===== src/rtl/serial_paralelo_rx_pkg.sv =====
// -----------------------------------------------------------------------------
// serial_paralelo_rx_pkg
//   Definitions shared by the RX serial-to-parallel block and its TX
//   counterpart: the default COM (alignment/idle) character and the link
//   state encoding. The raw code 2'd3 is unused and treated as SEARCH.
// -----------------------------------------------------------------------------
package serial_paralelo_rx_pkg;

  localparam logic [7:0] COM_CHAR_DEFAULT = 8'hBC;

  typedef enum logic [1:0] {
    SEARCH = 2'd0,
    LOCK   = 2'd1,
    ACTIVE = 2'd2
  } link_state_e;

endpackage : serial_paralelo_rx_pkg


===== src/rtl/serial_paralelo_rx_shift_reg.sv =====
// -----------------------------------------------------------------------------
// serial_paralelo_rx_shift_reg
//   Serial history register. The stream enters MSB first; nxt_byte_o is the
//   byte completed by the bit presented this cycle, {history, data_i}.
//   Only DATA_W-1 bits of history are kept: the oldest bit of a DATA_W-wide
//   register would be shifted out before it could ever appear in nxt_byte_o.
// Ports
//   clk_i       clock, one serial bit per cycle
//   reset_i     synchronous active-high reset, clears the history
//   data_i      serial input bit
//   nxt_byte_o  byte ending with this cycle's bit
// -----------------------------------------------------------------------------
module serial_paralelo_rx_shift_reg #(
  parameter int DATA_W = 8
) (
  input  logic              clk_i,
  input  logic              reset_i,
  input  logic              data_i,
  output logic [DATA_W-1:0] nxt_byte_o
);

  logic [DATA_W-2:0] hist_q;

  assign nxt_byte_o = {hist_q, data_i};

  always_ff @(posedge clk_i) begin
    if (reset_i) begin
      hist_q <= '0;
    end else begin
      hist_q <= nxt_byte_o[DATA_W-2:0];
    end
  end

endmodule : serial_paralelo_rx_shift_reg


===== src/rtl/serial_paralelo_rx.sv =====
// -----------------------------------------------------------------------------
// serial_paralelo_rx
//   Receive-side serial-to-parallel converter feeding the L2 demux. Hunts
//   bit-by-bit for COM_CHAR, confirms alignment with COM_COUNT consecutive
//   aligned COMs, then delivers one byte per DATA_W cycles. Idle COMs after
//   lock are reported with valid_out=0; every other byte with valid_out=1.
//   Once ACTIVE the link stays locked until reset (no realignment).
// Ports
//   clk_32f    clock, one serial bit per cycle
//   reset      synchronous active-high reset
//   data_in    serial bit, MSB of each byte first
//   data_out   last deserialized non-COM byte, held between strobes
//   valid_out  1 = data_out is payload; 0 = idle/COM/unlocked
//   byte_stb   one-cycle pulse on each aligned byte boundary while ACTIVE
//   active     link locked
// Handshake: no backpressure. A byte is presented for exactly the cycle in
//   which byte_stb=1; valid_out qualifies it as payload (1) or idle (0).
// -----------------------------------------------------------------------------
module serial_paralelo_rx
  import serial_paralelo_rx_pkg::*;
#(
  parameter int                DATA_W    = 8,
  parameter logic [DATA_W-1:0] COM_CHAR  = DATA_W'(COM_CHAR_DEFAULT),
  parameter int                COM_COUNT = 4
) (
  input  logic              clk_32f,
  input  logic              reset,
  input  logic              data_in,
  output logic [DATA_W-1:0] data_out,
  output logic              valid_out,
  output logic              byte_stb,
  output logic              active
);

  localparam int                CNT_W     = (DATA_W > 1) ? $clog2(DATA_W) : 1;
  localparam logic [CNT_W-1:0]  LAST_BIT  = CNT_W'(DATA_W - 1);
  localparam int                CC_W      = $clog2(COM_COUNT + 1);
  localparam logic [CC_W-1:0]   CC_ONE    = CC_W'(1);
  localparam logic [CC_W-1:0]   CC_TARGET = CC_W'(COM_COUNT);

  link_state_e       state_q;
  logic [CNT_W-1:0]  bit_cnt_q;
  logic [CC_W-1:0]   com_cnt_q;
  logic [DATA_W-1:0] data_q;
  logic              valid_q;
  logic              stb_q;

  logic [DATA_W-1:0] nxt_byte;
  logic              boundary;
  logic              is_com;
  logic [CNT_W-1:0]  bit_cnt_inc;

  serial_paralelo_rx_shift_reg #(
    .DATA_W (DATA_W)
  ) u_shift (
    .clk_i      (clk_32f),
    .reset_i    (reset),
    .data_i     (data_in),
    .nxt_byte_o (nxt_byte)
  );

  assign boundary    = (bit_cnt_q == LAST_BIT);
  assign is_com      = (nxt_byte == COM_CHAR);
  // Wraps mod DATA_W so the boundary stays aligned for non-power-of-2 widths.
  assign bit_cnt_inc = boundary ? '0 : bit_cnt_q + 1'b1;

  always_ff @(posedge clk_32f) begin
    if (reset) begin
      state_q   <= SEARCH;
      bit_cnt_q <= '0;
      com_cnt_q <= '0;
      data_q    <= '0;
      valid_q   <= 1'b0;
      stb_q     <= 1'b0;
    end else begin
      stb_q <= 1'b0;
      case (state_q)
        SEARCH: begin
          // Phase is meaningless until a COM is seen; the counter free-runs.
          bit_cnt_q <= bit_cnt_inc;
          if (is_com) begin
            bit_cnt_q <= '0;
            com_cnt_q <= CC_ONE;
            state_q   <= (COM_COUNT == 1) ? ACTIVE : LOCK;
          end
        end
        LOCK: begin
          bit_cnt_q <= bit_cnt_inc;
          if (boundary) begin
            if (is_com) begin
              if (com_cnt_q != CC_TARGET) com_cnt_q <= com_cnt_q + CC_ONE;
              if (com_cnt_q + CC_ONE == CC_TARGET) state_q <= ACTIVE;
            end else begin
              // Any non-COM at an aligned boundary restarts the hunt.
              state_q   <= SEARCH;
              com_cnt_q <= '0;
            end
          end
        end
        ACTIVE: begin
          bit_cnt_q <= bit_cnt_inc;
          if (boundary) begin
            stb_q <= 1'b1;
            if (is_com) begin
              valid_q <= 1'b0;
            end else begin
              data_q  <= nxt_byte;
              valid_q <= 1'b1;
            end
          end
        end
        default: begin
          state_q   <= SEARCH;
          com_cnt_q <= '0;
        end
      endcase
    end
  end

  assign data_out  = data_q;
  assign valid_out = valid_q;
  assign byte_stb  = stb_q;
  assign active    = (state_q == ACTIVE);

endmodule : serial_paralelo_rx


===== config.mk =====
export PLATFORM = ihp-sg13g2
export DESIGN_NAME = serial_paralelo_rx
export DESIGN_NICKNAME = d
export VERILOG_FILES = /design/src/rtl/serial_paralelo_rx_pkg.sv /design/src/rtl/serial_paralelo_rx_shift_reg.sv /design/src/rtl/serial_paralelo_rx.sv
export SDC_FILE = /design/constraint.sdc
export NUM_CORES = 1
export LEC_CHECK = 0
export BUFFER_PORTS_ARGS = -buffer_cell sg13g2_buf_2
export CORE_AREA = 20 20 83 86
export CTS_CLUSTER_SIZE = 8
export DETAILED_ROUTE_END_ITERATION = 10
export DIE_AREA = 0 0 103 106
export PLACE_DENSITY = 0.76
export SLEW_MARGIN = 20
export SYNTH_ARGS = -nofsm -noshare
export SYNTH_HDL_FRONTEND = slang
export SYNTH_SLANG_ARGS = --single-unit

===== constraint.sdc =====
create_clock -name clk_32f -period 1.7 [get_ports clk_32f]
set_input_delay 0.085 -clock clk_32f [delete_from_list [all_inputs] [get_ports clk_32f]]
set_output_delay 0.085 -clock clk_32f [all_outputs]
set_load 0.005 [all_outputs]

**Word level (Yosys, flattened, before mapping)**

Cells that the tools add are included.

- Bits in registers: 25
- Word-level logic and storage cells: 44
- Bits of input ports: 3
- Output and inout port bits: 11

- Bitwise operators: 2
- Add/subtract/negate cells: 2
- Muxes and demuxes: 15
- Eq/ne operators: 10
- Reductions and logical operators: 8

Operators with widths:

| cell | number |
|---|---|
| 2-to-1 mux 3 bit | 6 |
| != test 3 bit, second input constant | 3 |
| case mux 3 bit (3 select lines) | 1 |
| == test 8 bit, second input constant | 1 |
| 2-to-1 mux 2 bit | 4 |
| AND reduction 4 bit | 2 |
| adder 3 x 1 -> 3 bit, second input constant | 2 |
| == test 3 bit, second input constant | 2 |
| case mux 2 bit (3 select lines) | 1 |
| case mux 3 bit (2 select lines) | 1 |
| != test 2 bit, second input constant | 2 |
| OR reduction 2 bit | 2 |
| AND reduction 3 bit | 1 |
| == test 2 x 1 -> 1 bit, second input constant | 1 |
| == test 2 bit, second input constant | 1 |
| logical NOT 2 bit | 1 |
| 2-to-1 mux 1 bit | 2 |
| inverter 1 bit | 2 |
| AND reduction 2 bit | 1 |
| nonzero test 2 bit | 1 |

**Logic depth before layout (Yosys ltp)**

Gate-level depths: netlist (run 1).

- Word-level depth: 6
- Depth in mapped cells: 7
- Depth with buffers taken out: 6

**Hierarchy**

From an unflattened synthesis (run 1), not the netlist that was laid out.

- Cells, all modules: 120
- Area, all modules: 2084.7 µm²

Modules (own cells, without submodules):

| module | seq. area each (µm²) | cells an instance | area each (µm²) | times used |
|---|---|---|---|---|
| serial_paralelo_rx | 881.8 | 104 | 1663.7 | 1 |
| serial_paralelo_rx_shift_reg | 342.9 | 16 | 420.9 | 1 |

**Worst setup path before layout (run 1)**

No wires, ideal clock.

- Path kind: reg2reg
- From: register u_shift.hist_q[2]
- To: register data_q[5] (netlist: data_out[5])
- Buffers on the path: 1
- Data arrival time: 0.926 ns
- Period minus slack after synthesis: 1.049 ns
- Library setup time: 0.122 ns
- Required time: 1.578 ns
- Stages on the path, launching flop included: 7
- Slack: 0.651 ns
- Path through: dfrbpq_1 and2_1 nand4_1 nand3_1 buf_8 mux2_1 nor2b_1

- Longest elaborated chain between the ends: 3

Ends and longest elaborated chain:

| element | line | RTL |
|---|---|---|
| from (decl) | serial_paralelo_rx_shift_reg.sv:22 | `logic [DATA_W-2:0] hist_q;` |
| from (signal assigned) | serial_paralelo_rx_shift_reg.sv:30 | `hist_q <= nxt_byte_o[DATA_W-2:0];` |
| == test 8 bit | serial_paralelo_rx.sv:63 | `assign is_com = (nxt_byte == COM_CHAR);` |
| inverter 1 bit (no line) | - |  |
| AND reduction 3 bit (no line) | - |  |
| to (signal assigned) | serial_paralelo_rx.sv:107 | `data_q <= nxt_byte;` |
| to (decl) | serial_paralelo_rx.sv:44 | `logic [DATA_W-1:0] data_q;` |

No other way between the ends.
A chain may end at the register's enable or synchronous reset.

**Worst setup path after layout (run 1)**

- From: register state_q[0]
- To: register data_q[7] (netlist: data_out[7])

- Longest elaborated chain between the ends: 2

Ends and longest elaborated chain:

| element | line | RTL |
|---|---|---|
| from (decl) | serial_paralelo_rx.sv:41 | `link_state_e state_q;` |
| from (signal assigned) | serial_paralelo_rx.sv:84 | `state_q <= (COM_COUNT == 1) ? ACTIVE : LOCK;` |
| == test 2 bit | serial_paralelo_rx.sv:77 | `case (state_q)` |
| AND reduction 3 bit (no line) | - |  |

No other way between the ends.

==> results.md, run 1 <==
- Worst rel slew slack: 0.923
- Cell area after synthesis: 2070 µm²
- Remaining design rule violation count: 0
- Sort of element at the start of the critical path: register
- Antenna-violating nets left: 0
- Core region area: 3770 µm²
- DIE AREA: 10900 µm²
- Wirelength per Cell: 19.5 µm
- Total chip power: 1020 µW
- Largest vdd supply drop: 2700 µV
- TNS Setup: 0 ns
- FF/Latch Area: 1220 µm²
- Post-route minimum period: 1.30 ns
- Count of clock tree sinks: 25
- Number of buffers inserted by port buffering: 13
- Routability Congestion: 0.512
- Hold_buf cts: 0
- Clock tree from TritonCTS: done
- Tap cell count: 0
- Detailed-placement wirelength estimate: 2330 µm
- Total length of routed wires: 3030 µm
- Type of the most critical hold path: input port to register
- Leakage power figure: 0.0932 µW
- Antenna violations before repair: 0
- Worst Tran Pin Value: 0.194 ns
- Vias per cell: 5.15
- Largest net degree at the start of global routing: 9
- Start point of the critical path: state_q[0]
- Pwr/cell area: 423 nW/µm²
- Register-to-register setup slack: 0.40 ns
- First-pass GRT wire length: 5030 µm
- Final-report hold violation count: 0
- Largest clock skew in the final design: 0.00472 ns
- Number of max-fanout violations in the final report: 0
- Cell at the root of the clock tree: sg13g2_buf_2
- Die width: 103 µm
- Antenna diodes: 0
- Die boundary height: 106 µm
- Fraction of final layout cells with drive strength greater than 1: 0.123
- Number of gates given a new drive strength after cts: 0
- Mean cell area of the mapped netlist: 19.0 µm²
- Post-CTS Repair Setup Buffers: 0
- Via count: 798
- Max H-tree Level: 2
- Via count of the first global-routing pass: 852
- Row count: 16
- Pre-antenna DRT Iters: 4
- Top-count cell post-synth: sg13g2_dfrbpq_1
- Slew Limit Fails: 0
- Synth area leader: sg13g2_dfrbpq_1
- Post-route fraction of the period consumed by the critical path: 0.766
- Post-synthesis register bit count: 25
- Element type at the critical path end: register
- GR Overflow Total: 0
- Final net count: 157
- Largest fanout on the critical path: 7
- Status: completed
- Sequential cell area fraction in the yosys report: 0.593
- Timing endpoint of the critical path: data_out[7]
- Endpoint of the lowest-slack register-to-register path: data_out[7]
- Area growth from synthesis to layout: 16.7%
- Unrepaired setup endpoints after global routing: no
- Maximum capacitance violations: 0
- Reg2reg path depth: 7
- Largest cells by area after synthesis: sg13g2_dfrbpq_1, sg13g2_nor2b_1, sg13g2_mux2_1
- Fillers: 201
- Overall global routing resource usage: 0.0440
- Unique cell type count in the Yosys netlist: 22
- Startpoint of the worst-slack reg-to-reg timing path: state_q[0]
- Number of standard cells after synthesis: 109
- Worst Path Required: 1.79 ns
- Starting DRC count in detailed routing: 61
- Final setup violation count: 0
- Initial core utilization: 0.548
- Worst endpoint data arrival time: 1.39 ns
- Synth top cells by count: sg13g2_dfrbpq_1, sg13g2_nor2b_1, sg13g2_a21oi_1
- Clock network latency to the later pin of the worst-skew pair: 0.21 ns
- Clock-pin slew on the worst setup and hold paths: 0.07 ns
- Share of the synthesized area in the top cell type: 0.593
- Clock Tree Buf Depth: 2
- Max Fclk: 768 MHz
- Total clock buffers created by CTS: 5
- Most instantiated flip-flop cell in the synthesis netlist: sg13g2_dfrbpq_1
- Yosys synthesis warning count: 1
- Ports: 14
- Area of the multi-input gates: 760 µm²
- Type of the worst setup path: register to register
==> metal layers <==
layer / vias to the layer above / global-route usage / wire length (µm)
Metal1: 453 / - / -
Metal3: 6 / 0.0681 / 1400
Metal2: 339 / 0.115 / 1610
Metal5: - / 0 / 0
Metal4: 0 / 0 / 17
==> flip-flops by register name, indices dropped and copies added (netlist names) <==
name / flops
bit_cnt_q: 3
byte_stb: 1
com_cnt_q: 3
data_out: 8
state_q: 2
u_shift.hist_q: 7
valid_out: 1
==> stage by stage <==
stage          setup slack [ns]  instance area (µm²)  instances   util  hold slack, ns
6_report                  0.397                 2410        155  0.639          0.0284
3_3_place_gp              0.484                 2350        147  0.623           0.258
3_5_place_dp              0.405                 2350        147  0.623           0.257
5_1_grt                   0.291                 2410        155  0.639         0.00922
4_1_cts                   0.374                 2410        155  0.639          0.0236
2_1_floorplan             0.651                 2240        133      -           0.175
==> cells in the final DEF (no fill, tap or decap) <==
| master | n |
|---|---|
| sg13g2_o21ai_1 | 3 |
| sg13g2_a21o_1 | 3 |
| sg13g2_nand2b_1 | 2 |
| sg13g2_buf_2 | 18 |
| sg13g2_nor2_1 | 6 |
| sg13g2_buf_1 | 6 |
| sg13g2_xnor2_1 | 1 |
| sg13g2_nor3_1 | 3 |
| sg13g2_and3_1 | 1 |
| sg13g2_tiehi | 25 |
| sg13g2_a21oi_1 | 13 |
| sg13g2_nand4_1 | 2 |
| sg13g2_or4_2 | 1 |
| sg13g2_nor2b_1 | 17 |
| sg13g2_dfrbpq_1 | 25 |
| sg13g2_nand3b_1 | 1 |
| sg13g2_inv_1 | 7 |
| sg13g2_nand3_1 | 3 |
| sg13g2_nor4_1 | 2 |
| sg13g2_mux2_1 | 8 |
| sg13g2_and2_1 | 2 |
| sg13g2_nand2_1 | 6 |
==> critical path: stages (launching register included) <==
cell	delay, ns
sg13g2_dfrbpq_1	0.25
sg13g2_inv_1	0.13
sg13g2_nand2_1	0.13
sg13g2_inv_1	0.07
sg13g2_nand3_1	0.16
sg13g2_buf_1	0.20
sg13g2_mux2_1	0.17
sg13g2_nor2b_1	0.09
==> worst min path at each step <==
stage / start / endpoint / cells after the start
3_3_place_gp: data_in / u_shift.hist_q[0] / 2
2_1_floorplan: data_in / u_shift.hist_q[0] / 1
6_report: data_in / u_shift.hist_q[0] / 2
5_1_grt: data_in / u_shift.hist_q[0] / 2
3_5_place_dp: data_in / u_shift.hist_q[0] / 2
4_1_cts: data_in / u_shift.hist_q[0] / 2
==> power by group <==
part / switching, µW / total (µW) / internal [µW]
registers: 6.21 / 804 / 798
logic: 17.7 / 26.1 / 8.46
clock network: 124 / 189 / 64.4
==> final cells by class <==
type | instances | share of cell area
clock buffers | 5 | 0.0188
inverters | 4 | 0.00903
flip-flops and latches | 25 | 0.508
multi-input cells | 74 | 0.315
tie cells | 25 | 0.0752
repair buffers | 19 | 0.0670
clock inverters | 3 | 0.00677
==> cell families (layout without fill, tap and decap cells) <==
group	after synthesis	after routing	share of synthesized area
xor+xnor	1	1	0.00702
mux	8	8	0.0702
compound gates	19	19	0.0887
other cells	1	25	0.00351
buf+inv	9	31	0.0360
simple gates	46	46	0.202
flops	25	25	0.593
Note: power is estimated with default switching activity, not from simulation.
==> run 2: changes to the inputs <==
- CORE_AREA: 20 20 83 86 -> unset
- CORE_MARGIN: unset -> 20
- CORE_UTILIZATION: unset -> 51
- DIE_AREA: 0 0 103 106 -> unset
- clock period: 1.7 -> 1.11 ns (I/O delays scaled with it)
==> run 2 against run 1 <==
  * Combinational power grew 85%
  * Final cell count grew 7.1%
  * Fmax grew 24%
  * Global-route usage grew 0.080 points
  * Register-to-register slack lost 0.34 ns
  * Highest routed layer unchanged
==> results.md, run 2 (synthesis results as in run 1) <==
- Largest fanout on the critical path: 7 (unchanged)
- Initial core utilization: 0.539 (-0.00830)
- Total chip power: 1560 µW (+53%)
- Via count: 878 (+10%)
- Most frequent cells in the layout: sg13g2_tiehi, sg13g2_dfrbpq_1, sg13g2_buf_2
- Detailed-placement wirelength estimate: 2450 µm (+5.4%)
- GR Overflow Total: 0 (unchanged)
- Status: completed
- Antenna violations before repair: 0 (unchanged)
- Total length of routed wires: 3320 µm (+9.4%)
- Starting DRC count in detailed routing: 28 (-54%)
- Row count: 16 (unchanged)
- Antenna-violating nets left: 0 (unchanged)
- Largest vdd supply drop: 3860 µV (+43%)
- Die boundary height: 104 µm (-2.2%)
- First-pass GRT wire length: 5140 µm (+2.3%)
- Remaining design rule violation count: 0 (unchanged)
- Pre-antenna DRT Iters: 4 (unchanged)
- Worst-case hold slack: 0.0410 ns (+0.0126 ns)
- Most frequent standard cell in the layout excluding fill and tap cells: sg13g2_tiehi
- Type of the most critical hold path: input port to register
- Final net count: 168 (+7.0%)
- Worst endpoint data arrival time: 1.13 ns (-0.26 ns)
- CP top delay family: simple AND/OR/NAND/NOR gates
- Post-route minimum period: 1.05 ns (-0.249 ns)
- Count of clock tree sinks: 25 (unchanged)
- Final-report hold violation count: 0 (unchanged)
- Max H-tree Level: 2 (unchanged)
- Routability Congestion: 0.494 (-3.5%)
- Slew Limit Fails: 0 (unchanged)
- Area growth from synthesis to layout: 23.3%
- Final setup violation count: 0 (unchanged)
- Post-route fraction of the period consumed by the critical path: 0.949 (+0.183)
- Worst rel slew slack: 0.933 (+0.0105)
- Unrepaired setup endpoints after global routing: yes
- Fraction of the core area covered by cells at the end of the flow: 0.665 (+0.0258)
- Cell at the root of the clock tree: sg13g2_buf_2
- Overall global routing resource usage: 0.0448 (+0.000797)
- Largest net degree at the start of global routing: 9 (unchanged)
- Wirelength per Cell: 20.0 µm (+2.2%)
- Number of max-fanout violations in the final report: 0 (unchanged)
- Worst Tran Pin Value: 0.167 ns (-0.0264 ns)
- Sort of element at the start of the critical path: register
- Antenna diodes: 0 (unchanged)
- Clock network latency to the later pin of the worst-skew pair: 0.20 ns (about the same)
- Vias per cell: 5.29 (+2.7%)
- DIE AREA: 10700 µm² (-1.6%)
- Worst Path Required: 1.19 ns (-0.60 ns)
- Clock-pin slew on the worst setup and hold paths: 0.07 ns (about the same)
- Top routing layer used: Metal4
- Count of buffering cells on the critical path with inverters included: 1 (-2)
- Clock tree from TritonCTS: done
- Tap cell count: 0 (unchanged)
- Delay of the slowest cell on the worst path: 0.22 ns (-0.03 ns)
- Total clock buffers created by CTS: 5 (unchanged)
- Number of buffers inserted by port buffering: 13 (unchanged)
- Metal2 wire length: 1830 µm (+14%)
- WL Metal4: 90 µm (+430%)
- Max Fclk: 949 MHz (+24%)
- Ports: 14 (unchanged)
- Maximum capacitance violations: 0 (unchanged)
- Type of the worst setup path: register to register
- Largest clock skew in the final design: 0.00410 ns (-0.000621 ns)
- Clock Tree Buf Depth: 2 (unchanged)
- Total length of routed Metal3 wires: 1390 µm (-0.64%)
- Critical Path, Cell by Cell: and3_2, nand3_1, buf_8, mux2_1, nor2b_1
- Max reg flops: 8 (unchanged)
- Core region area: 3830 µm² (+1.5%)
- Element type at the critical path end: register
- Die width: 104 µm (+0.64%)
- Leakage power figure: 0.0908 µW (-2.6%)
- Slowest cell on crit path: sg13g2_dfrbpq_1
- Via count of the first global-routing pass: 865 (+1.5%)
- Pwr/cell area: 612 nW/µm² (+45%)
- Fraction of final layout cells with drive strength greater than 1: 0.187 (+0.0642)
run 2: through the flow:
step	cell area [µm²]	cells	setup WS, ns	TNS (ns)
2_1_floorplan	2240	133	0.0612	0
3_3_place_gp	2390	152	0.0643	0
3_5_place_dp	2390	152	0.0589	0
4_1_cts	2450	160	0.0259	0
5_1_grt	2550	166	-0.0204	-0.0572
6_report	2550	166	0.0562	0
run 2: power breakdown:
group	switching [µW]	internal (µW)
sequential	6.18	1220
clock	183	98.7
combinational	31.6	16.6
run 2: final cells by class:
| class | count | area, µm² |
|---|---|---|
| clock buffer | 5 | 45.4 |
| inverter | 4 | 21.8 |
| timing repair buffer | 30 | 270 |
| multi-input combinational | 74 | 782 |
| tie | 25 | 181 |
| sequential | 25 | 1230 |
| fill | 191 | 1280 |
| clock inverter | 3 | 16.3 |
run 2: repair_timing:
action / in CTS / in global routing
hold endpoints to repair: 0 / 1
setup buffers: 0 / 5
setup endpoints to repair: 0 / 13
gates resized for setup: 0 / 12
hold buffers: 0 / 1
run 2: per-layer routing:
layer   GRT usage  vias up
Metal2      0.115      375
Metal4   0.000916        0
Metal5          0        -
Metal1          -      479
Metal3     0.0696       24
run 2: path summary, 6_finish.rpt:
path | start | endpoint | slack [ns] | depth (start not counted)
setup / recovery | bit_cnt_q[1] | data_out[5] | 0.06 | 5
hold / removal | reset | state_q[0] | 0.04 | 2
setup reg to reg | bit_cnt_q[1] | data_out[5] | 0.06 | 5
hold reg to reg | u_shift.hist_q[2] | u_shift.hist_q[3] | 0.29 | 1
==> run 3: changes to the inputs <==
- clock period: 1.11 -> 0.9 ns (I/O delays scaled with it)
==> run 3 against run 2 <==
  * Largest cell class unchanged
  * Worst hold slack better by 0.030 ns
  * Via count up 5.1%
  * The run now ends with setup timing unresolved
  * Register-to-register slack worse by 0.19 ns
==> results.md, run 3 (synthesis results as in run 1) <==
- Logic pwr share: 0.040 (+0.009)
- Vias per cell: 5.13 (-3.1%)
- Worst endpoint data arrival time: 1.12 ns (about the same)
- Largest clock skew in the final design: 0.00594 ns (+0.00184 ns)
- Overall global routing resource usage: 0.0482 (+0.00342)
- Most frequent cells in the layout: sg13g2_dfrbpq_1, sg13g2_tiehi, sg13g2_buf_1
- Largest vdd supply drop: 4230 µV (+9.4%)
- Share of power burned in registers: 0.777 (-0.012)
- Delay of the slowest cell on the worst path: 0.23 ns (about the same)
- Worst Path Required: 0.99 ns (-0.20 ns)
- Remaining design rule violation count: 0 (unchanged)
- Clock-pin slew on the worst setup and hold paths: 0.08 ns (about the same)
- Timing endpoint of the critical path: com_cnt_q[1]
- Tap cell count: 0 (unchanged)
- Via count: 923 (+5.1%)
- Clock network fraction of design power: 0.183 (+0.003)
- Via count of the first global-routing pass: 979 (+13%)
- Start point of the critical path: u_shift.hist_q[6]
- Startpoint of the worst-slack reg-to-reg timing path: u_shift.hist_q[6]
- Antenna diodes: 0 (unchanged)
- Max reg flops: 8 (unchanged)
- Final net count: 182 (+8.3%)
- Slowest cell on crit path: sg13g2_or4_2
- Number of max-fanout violations in the final report: 0 (unchanged)
- Final-report hold violation count: 0 (unchanged)
- Register-to-register setup slack: -0.13 ns (-0.19 ns)
- Sw frac: 0.147 (+0.00598)
- Max H-tree Level: 2 (unchanged)
- DIE AREA: 10700 µm² (unchanged)
- Status: finished, violations left
- Total clock buffers created by CTS: 5 (unchanged)
- Detailed-placement wirelength estimate: 2670 µm (+8.8%)
- Wirelength per Cell: 19.4 µm (-3.0%)
- Post-route minimum period: 1.03 ns (-0.0245 ns)
- Element type at the critical path end: register
- Clock network latency to the later pin of the worst-skew pair: 0.20 ns (about the same)
- Routability Congestion: 0.494 (about the same)
- Row count: 16 (unchanged)
- Fraction of final layout cells with drive strength greater than 1: 0.189 (+0.00214)
- Antenna violations before repair: 0 (unchanged)
- Worst Tran Pin Value: 0.167 ns (-0.000349 ns)
- Die boundary height: 104 µm (unchanged)
- Cell at the root of the clock tree: sg13g2_buf_2
- Core region area: 3830 µm² (unchanged)
- Leakage power figure: 0.0860 µW (-5.2%)
- Critical Path, Cell by Cell: and2_1, nand4_1, buf_2, or4_2, a21oi_2, a21o_1
- First-pass GRT wire length: 5670 µm (+10%)
- Slew Limit Fails: 0 (unchanged)
- Largest net degree at the start of global routing: 9 (unchanged)
- Pwr/cell area: 724 nW/µm² (+18%)
- Post-route cell area: 2690 µm² (+5.4%)
- Fraction of the core area covered by cells at the end of the flow: 0.701 (+0.0360)
- Clock Tree Buf Depth: 2 (unchanged)
- GR Overflow Total: 0 (unchanged)
- Count of cell instances traversed by the critical path: 6 (+1)
- Area growth from synthesis to layout: 29.9%
- Largest fanout on the critical path: 5 (-2)
- Max Fclk: 971 MHz (+2.4%)
- Total net switching power: 286 µW (+30%)
- Sort of element at the start of the critical path: register
- Worst rel slew slack: 0.933 (about the same)
- Antenna-violating nets left: 0 (unchanged)
- Unrepaired setup endpoints after global routing: yes
- Number of buffers inserted by port buffering: 13 (unchanged)
- Maximum capacitance violations: 0 (unchanged)
- Starting DRC count in detailed routing: 64 (+130%)
- Clock tree from TritonCTS: done
- PnR worst setup slack: -0.129 ns (-0.186 ns)
- Type of the most critical hold path: input port to register
- Type of the worst setup path: register to register
- Count of buffering cells on the critical path with inverters included: 1 (unchanged)
- Post-route fraction of the period consumed by the critical path: 1.14 (+0.194)
- Design internal power: 1660 µW (+24%)
- Endpoint of the lowest-slack register-to-register path: com_cnt_q[1]
- Ports: 14 (unchanged)
- Final setup violation count: 16 (+16)
- Die width: 104 µm (unchanged)
- Pre-antenna DRT Iters: 4 (unchanged)
- Worst-case hold slack: 0.0715 ns (+0.0305 ns)
- Count of clock tree sinks: 25 (unchanged)
- Placed cell areas: 2510 µm² (+4.9%)
- Violations in the final reports: setup timing
- Total length of routed wires: 3490 µm (+5.2%)
- Initial core utilization: 0.539 (unchanged)
- CP top delay family: simple AND/OR/NAND/NOR gates
- Reg2reg path depth: 6 (+1)
## run 3: power by group through the flow
stage          registers [µW]  logic, µW  clock network [µW]
6_report                 1510       77.1                 356
5_1_grt                  1510       87.9                 403
4_1_cts                  1510       66.2                 369
3_5_place_dp             1540       63.3                   0
3_3_place_gp             1540       60.1                   0
2_1_floorplan            1550       37.1                   0
## run 3: cell type report
class                      instances  area, µm²
clock buffer                       5       45.4
clock inverter                     3       16.3
inverter                           4       21.8
multi-input combinational         74        822
sequential                        25       1220
tie                               25        181
timing repair buffer              44        374
fill                             179       1150
## run 3: tightest hold or removal path, stage by stage
cell and delay (ns):
sg13g2_buf_2 0.06, sg13g2_buf_1 0.07, sg13g2_nor2b_1 0.07
## run 3: per-layer routing
layer	global-route usage	wire length, µm	vias to the layer above
Metal1	-	-	504
Metal2	0.127	1990	399
Metal3	0.0730	1420	20
Metal4	0	81	0
Metal5	0	0	-
## run 3: what timing repair did
item	in CTS	in global routing
setup buffers	1	3
gates resized for setup	5	6
pin swaps	10	1
hold buffers	0	2
hold endpoints to repair	0	2
setup endpoints to repair	16	17
cloned	0	0
## run 3: worst min path at each step
stage,start,endpoint,slack (ns),cells past startpoint
2_1_floorplan,data_in,u_shift.hist_q[0],0.14,1
3_3_place_gp,reset,valid_out,0.21,2
3_5_place_dp,reset,valid_out,0.22,2
4_1_cts,reset,valid_out,0.001,2
5_1_grt,data_in,u_shift.hist_q[0],0.07,3
6_report,data_in,u_shift.hist_q[0],0.07,3
## run 3: stage by stage
step / power [µW] / std cells / setup TNS [ns] / worst slack, ns
CTS: 1940 / 176 / -1.71 / -0.146
finish: 1950 / 180 / -1.42 / -0.129
detailed placement: 1610 / 167 / -1.45 / -0.139
floorplan: 1580 / 133 / -1.48 / -0.149
global route: 2000 / 180 / -2.53 / -0.191
global placement: 1600 / 167 / -1.05 / -0.0957
